$ cat config.mk
export PLATFORM = asap7
export DESIGN_NAME = game_speed_ctrl
export DESIGN_NICKNAME = d
export VERILOG_FILES = /design/src/rtl/game_pkg.sv /design/src/rtl/btn_debounce.sv /design/src/rtl/game_speed_ctrl.sv
export SDC_FILE = /design/constraint.sdc
export NUM_CORES = 1
export LEC_CHECK = 0
export ABC_AREA = 1
export BUFFER_PORTS_ARGS = -buffer_cell BUFx2_ASAP7_75t_R
export CAP_MARGIN = 10
export CORE_MARGIN = 0.5
export CORE_UTILIZATION = 50
export CORNER = WC
export DETAILED_ROUTE_END_ITERATION = 8
export GPL_TIMING_DRIVEN = 0
export PLACE_DENSITY = 0.68
export RECOVER_POWER = 50
export SETUP_SLACK_MARGIN = 5.0
export SLEW_MARGIN = 20
export SYNTH_ARGS = -nofsm -noshare
export SYNTH_HDL_FRONTEND = slang
export SYNTH_HIERARCHICAL = 1
export SYNTH_MINIMUM_KEEP_SIZE = 0
export SYNTH_SLANG_ARGS = --single-unit
$ cat constraint.sdc
# times in ps, capacitances in fF
create_clock -name clk -period 660 [get_ports clk]
set_input_delay 132 -clock clk [delete_from_list [all_inputs] [get_ports clk]]
set_output_delay 132 -clock clk [all_outputs]
set_load 3 [all_outputs]
$ cat src/rtl/game_pkg.sv
// Shared types and constants for the game clock speed-select logic.
package game_pkg;

   // Rate code consumed by the clock divider: 2'b00 is ratio 1, 2'b11 is ratio 8.
   typedef logic [1:0] rate_t;

   localparam rate_t RATE_FASTEST = 2'b00;
   localparam rate_t RATE_SLOWEST = 2'b11;
   localparam rate_t RATE_DEFAULT = 2'b10;
   localparam int    CLK_HZ       = 50_000_000;

endpackage

$ cat src/rtl/btn_debounce.sv
// Per-button front end: 2-FF synchroniser, debounce counter and rising-edge
// step request. With GAME_SPEED_AUTO_REPEAT_EN defined, a held button also
// issues a repeat step every REPEAT_CYCLES cycles.
module btn_debounce
   import game_pkg::*;
#(
   parameter int DEBOUNCE_CYCLES = 1_000_000,
   parameter int REPEAT_CYCLES   = 25_000_000
) (
   input  logic clk,
   input  logic rst,
   input  logic btn,
   output logic step
);

   localparam int              CNT_W    = $clog2(DEBOUNCE_CYCLES);
   localparam logic [CNT_W-1:0] CNT_LAST = CNT_W'(DEBOUNCE_CYCLES - 1);

   // Reject configurations the debounce and repeat counters cannot represent.
   if (DEBOUNCE_CYCLES < 2 || REPEAT_CYCLES < 1) begin : g_bad_param
      $error("btn_debounce: DEBOUNCE_CYCLES must be >= 2 and REPEAT_CYCLES >= 1");
   end

   logic             meta;
   logic             sync;
   logic             stable;
   logic             stable_d;
   logic [CNT_W-1:0] cnt;
   logic             press;

   // Bring the asynchronous button into the clk domain.
   always_ff @(posedge clk) begin
      // NOTE: non-blocking assignments so each flop samples its pre-edge input;
      // blocking here would collapse the two synchroniser stages into one.
      if (rst) begin
         meta <= 1'b0;
         sync <= 1'b0;
      end else begin
         meta <= btn;
         sync <= meta;
      end
   end

   // Accept a level change only after DEBOUNCE_CYCLES consecutive differing samples.
   always_ff @(posedge clk) begin
      if (rst) begin
         stable <= 1'b0;
         cnt    <= '0;
      end else if (sync == stable) begin
         cnt <= '0;
      end else if (cnt == CNT_LAST) begin
         stable <= sync;
         cnt    <= '0;
      end else begin
         cnt <= cnt + 1'b1;
      end
   end

   // Delayed copy of the debounced level for rising-edge detection.
   always_ff @(posedge clk) begin
      if (rst) stable_d <= 1'b0;
      else     stable_d <= stable;
   end

   assign press = stable & ~stable_d;

`ifdef GAME_SPEED_AUTO_REPEAT_EN
   localparam int              RPT_W    = $clog2(REPEAT_CYCLES + 1);
   localparam logic [RPT_W-1:0] RPT_LAST = RPT_W'(REPEAT_CYCLES - 1);

   logic [RPT_W-1:0] rpt_cnt;
   logic             rpt_fire;

   // Repeat timer restarts at the press pulse and clears while released.
   always_ff @(posedge clk) begin
      if (rst || !stable || press) rpt_cnt <= '0;
      else if (rpt_cnt == RPT_LAST) rpt_cnt <= '0;
      else                          rpt_cnt <= rpt_cnt + 1'b1;
   end

   assign rpt_fire = stable & ~press & (rpt_cnt == RPT_LAST);
   assign step     = press | rpt_fire;
`else
   assign step = press;
`endif

endmodule

$ cat src/rtl/game_speed_ctrl.sv
// Speed-select stage for the game clock divider: two debounced buttons step a
// saturating 2-bit rate code (2'b00 fastest, 2'b11 slowest).
// Optional auto-repeat is enabled by defining GAME_SPEED_AUTO_REPEAT_EN.
module game_speed_ctrl
   import game_pkg::*;
#(
   parameter int    DEBOUNCE_CYCLES = 1_000_000,
   parameter rate_t RESET_RATE      = RATE_DEFAULT,
   parameter int    REPEAT_CYCLES   = 25_000_000
) (
   input  logic  clk,
   input  logic  rst,
   input  logic  btn_faster,
   input  logic  btn_slower,
   output rate_t clk_rate,
   output logic  rate_changed
);

   logic step_faster;
   logic step_slower;

   btn_debounce #(
      .DEBOUNCE_CYCLES (DEBOUNCE_CYCLES),
      .REPEAT_CYCLES   (REPEAT_CYCLES)
   ) u_faster (
      .clk  (clk),
      .rst  (rst),
      .btn  (btn_faster),
      .step (step_faster)
   );

   btn_debounce #(
      .DEBOUNCE_CYCLES (DEBOUNCE_CYCLES),
      .REPEAT_CYCLES   (REPEAT_CYCLES)
   ) u_slower (
      .clk  (clk),
      .rst  (rst),
      .btn  (btn_slower),
      .step (step_slower)
   );

   // Apply one saturating step per accepted request; simultaneous requests cancel.
   always_ff @(posedge clk) begin
      if (rst) begin
         clk_rate     <= RESET_RATE;
         rate_changed <= 1'b0;
      end else begin
         rate_changed <= 1'b0;
         if (step_faster && !step_slower && clk_rate != RATE_FASTEST) begin
            clk_rate     <= clk_rate - 2'd1;
            rate_changed <= 1'b1;
         end else if (step_slower && !step_faster && clk_rate != RATE_SLOWEST) begin
            clk_rate     <= clk_rate + 2'd1;
            rate_changed <= 1'b1;
         end
      end
   end

endmodule

==> results.cfg <==
[route]
drc = 0
ant_nets = 0
wl_m2_um = 236
dr.pass1.iters = 3
routed_wl_um = 525
highest-signal-layer = M5
wl_per_cell_um = 1.29
dr_wl_m3_um = 261
dr_wl_m4_um = 19
first_iter_violations = 23
via_count = 2332
vias_per_cell = 5.74

[placement]
gp_congestion = 0.512
place_hpwl_um = 404
placed_area_sq_um = 44.7
portBuffers = 6

[finish]
drive_gt1_frac = 0.224
stdcell_area_sq_um = 45.1
multiInputGateArea_sq_um = 24.4
post-route-util = 0.554
nets = 343
diodes = 0
syn_to_final_growth_pct = 6.40
num-fill-cells = 468
regArea_sq_um = 14.9

[clock_network]
cts_root_buf = BUFx2
clk_latency_ps = 86
postCtsSetupBuffers = 0
cts.sinks = 51
cts_resized = 0
cts_made_buffers = 5
cts_max_level = 2
cts_buffer_depth = 2
cts_tree = done
clk_pin_slew_ps = 70
holdBufCountCts = 0

[sta]
hold_viol_final = 0
final-setup-viol-count = 0
finClkSkew_ps = 9.30
tightest_slew_ps = 118
final_max_slew_viol_count = 0
layout_min_cycle_time_ps = 432
tns_ps = 0
max_freq_ghz = 2.31
slew_headroom = 0.631
rsz0062_at_grt = no
final_min_period_over_clock_period = 0.655

[global_routing]
grt.total_usage = 0.0691
grt_overflow_total = 0
grt_pass1_vias = 2298
grt_pass1_wl_um = 934
grt_max_degree = 15

[die]
dieArea_sq_um = 104
fp.coreArea_sq_um = 81.3
rows = 33
initial_core_util = 0.521
ios = 7
die_width_um = 10.2
fp.dieH_um = 10.2

[logic_synthesis]
syn_avg_cell_area_sq_um = 0.130
ys_types = 23
async_reset_ff_frac = 0
synthCells = 326
ys_seq_elements = 51
syn-num-nets = 330
yosysSeqAreaShare = 0.351
syn-cell-area_sq_um = 42.4
ys.flop_type = DFFHQNx1
yosysWarnings = 34

[setup_path]
slowest_stage = DFFHQNx1
crit_family = buffers and inverters
end_kind = flip-flop
critPathKind = flip-flop to flip-flop
start_kind = flip-flop
crit_arrival_ps = 495
crit_fanout = 10
slowest_delay_ps = 119
crit_required_ps = 723
crit_chain = INVx1 -> NOR3x1 -> NAND2x1 -> NOR2x1 -> INVx2 -> OAI21x1 -> BUFx2 -> BUFx12f -> AOI21x1
worst-path-buf-inv = 4

[hold_path]
hp-class = input pin to flip-flop

[pwr]
cellLeakagePower_uw = 0.497
powerDensity_mw_per_mm2 = 2420
vdd_ir_drop_max_uv = 868

[outcome]
outcome = finished clean

[job]
drv_cap = 0
worst reg2reg max path: cells and delay by family, from the launching register on:
family	cells	stage delay (ps)
flops	1	119
simple gates	3	87
compound gates	2	38
buf+inv	4	168
layout make-up:
type | instances | area share
Buffer | 4 | 0.0149
Clock buffer | 8 | 0.0149
Inverter | 45 | 0.0469
Multi-Input combinational cell | 226 | 0.541
Sequential cell | 51 | 0.330
Tap cell | 66 | 0.0427
Timing Repair Buffer | 6 | 0.00971
flip-flops by register name (all words and copies together) (netlist names):
name / count
u_slower/stable_d: 1
u_slower/stable: 1
u_slower/meta: 1
u_faster/stable: 1
u_slower/sync: 1
u_slower/cnt: 20
u_faster/meta: 1
rate_changed: 1
clk_rate: 2
u_faster/stable_d: 1
u_faster/sync: 1
u_faster/cnt: 20
cells in the final DEF (no fill, tap or decap):
cell type	Yosys	final
NOR2x2	8	6
OA21x2	4	4
NAND2x1	33	33
AO21x1	9	9
NOR3x1	4	4
OR3x1	5	5
AND4x2	2	1
INVx3	1	1
DFFHQNx1	51	51
BUFx4f	0	2
XNOR2x2	8	8
BUFx12f	2	2
NAND2x2	8	8
BUFx2	0	14
AOI21x1	18	18
XOR2x2	12	12
AND3x1	10	10
INVx1	33	36
OAI21x1	15	15
AND2x2	10	10
NOR2x1	65	67
AND4x1	2	3
NAND3x1	13	13
INVx2	11	8
final timing paths:
| kind | slack, ps | from | cells after the start | end |
|---|---|---|---|---|
| max | 228 | u_faster/cnt[15] | 9 | u_faster/cnt[13] |
| max reg2reg | 228 | u_faster/cnt[15] | 9 | u_faster/cnt[13] |
| min | 64 | btn_slower | 2 | u_slower/meta |
| min reg2reg | 71 | u_faster/meta | 1 | u_faster/sync |
through the flow:
step / setup slack [ps] / cells / hold WS (ps) / power [uW]
2_1_floorplan: 300 / 326 / 70.2 / 77.9
3_3_place_gp: 217 / 398 / 72.5 / 78.6
3_5_place_dp: 217 / 398 / 73.7 / 78.7
4_1_cts: 250 / 406 / 62.5 / 110
5_1_grt: 212 / 406 / 56.2 / 112
6_report: 228 / 406 / 64.3 / 109
where the power goes:
part           total (uW)  switching, uW  internal [uW]  leakage [uW]
Sequential           72.2          0.206           71.8         0.130
Combinational        3.28           1.67           1.26         0.358
Clock                33.6           22.1           11.5       0.00943
Total                 109           23.9           84.6         0.497
synthesized netlist by cell type, types with 4 or more instances:
| cell type | count | area, sq um |
|---|---|---|
| XNOR2x2 | 8 | 1.28 |
| NAND2x1 | 33 | 2.89 |
| OR3x1 | 5 | 0.437 |
| DFFHQNx1 | 51 | 14.9 |
| NOR2x1 | 65 | 5.69 |
| INVx2 | 11 | 0.642 |
| AOI21x1 | 18 | 2.10 |
| INVx1 | 33 | 1.44 |
| NOR2x2 | 8 | 1.17 |
| AND2x2 | 10 | 0.875 |
| NAND2x2 | 8 | 1.17 |
| AO21x1 | 9 | 0.787 |
| OA21x2 | 4 | 0.408 |
| NAND3x1 | 13 | 2.08 |
| XOR2x2 | 12 | 1.92 |
| OAI21x1 | 15 | 1.75 |
| NOR3x1 | 4 | 0.642 |
| AND3x1 | 10 | 0.875 |
layer usage:
layer | GRT usage | vias to the layer above
M1 | - | 1040
M2 | 0.161 | 1241
M3 | 0.142 | 40
M4 | 0.0169 | 11
M5 | 0.0158 | 0
M6 | 0 | 0
M7 | 0 | -
kinds of logic (layout without fill, tap and decap cells):
group,after synthesis,in the layout,share of synthesized area
flip-flops,51,51,0.351
XOR/XNOR,20,20,0.0757
buffers and inverters,49,63,0.0702
AO/OA/AOI/OAI,46,46,0.119
AND/OR/NAND/NOR,160,160,0.384
Note: power is estimated with default switching activity, not from simulation.
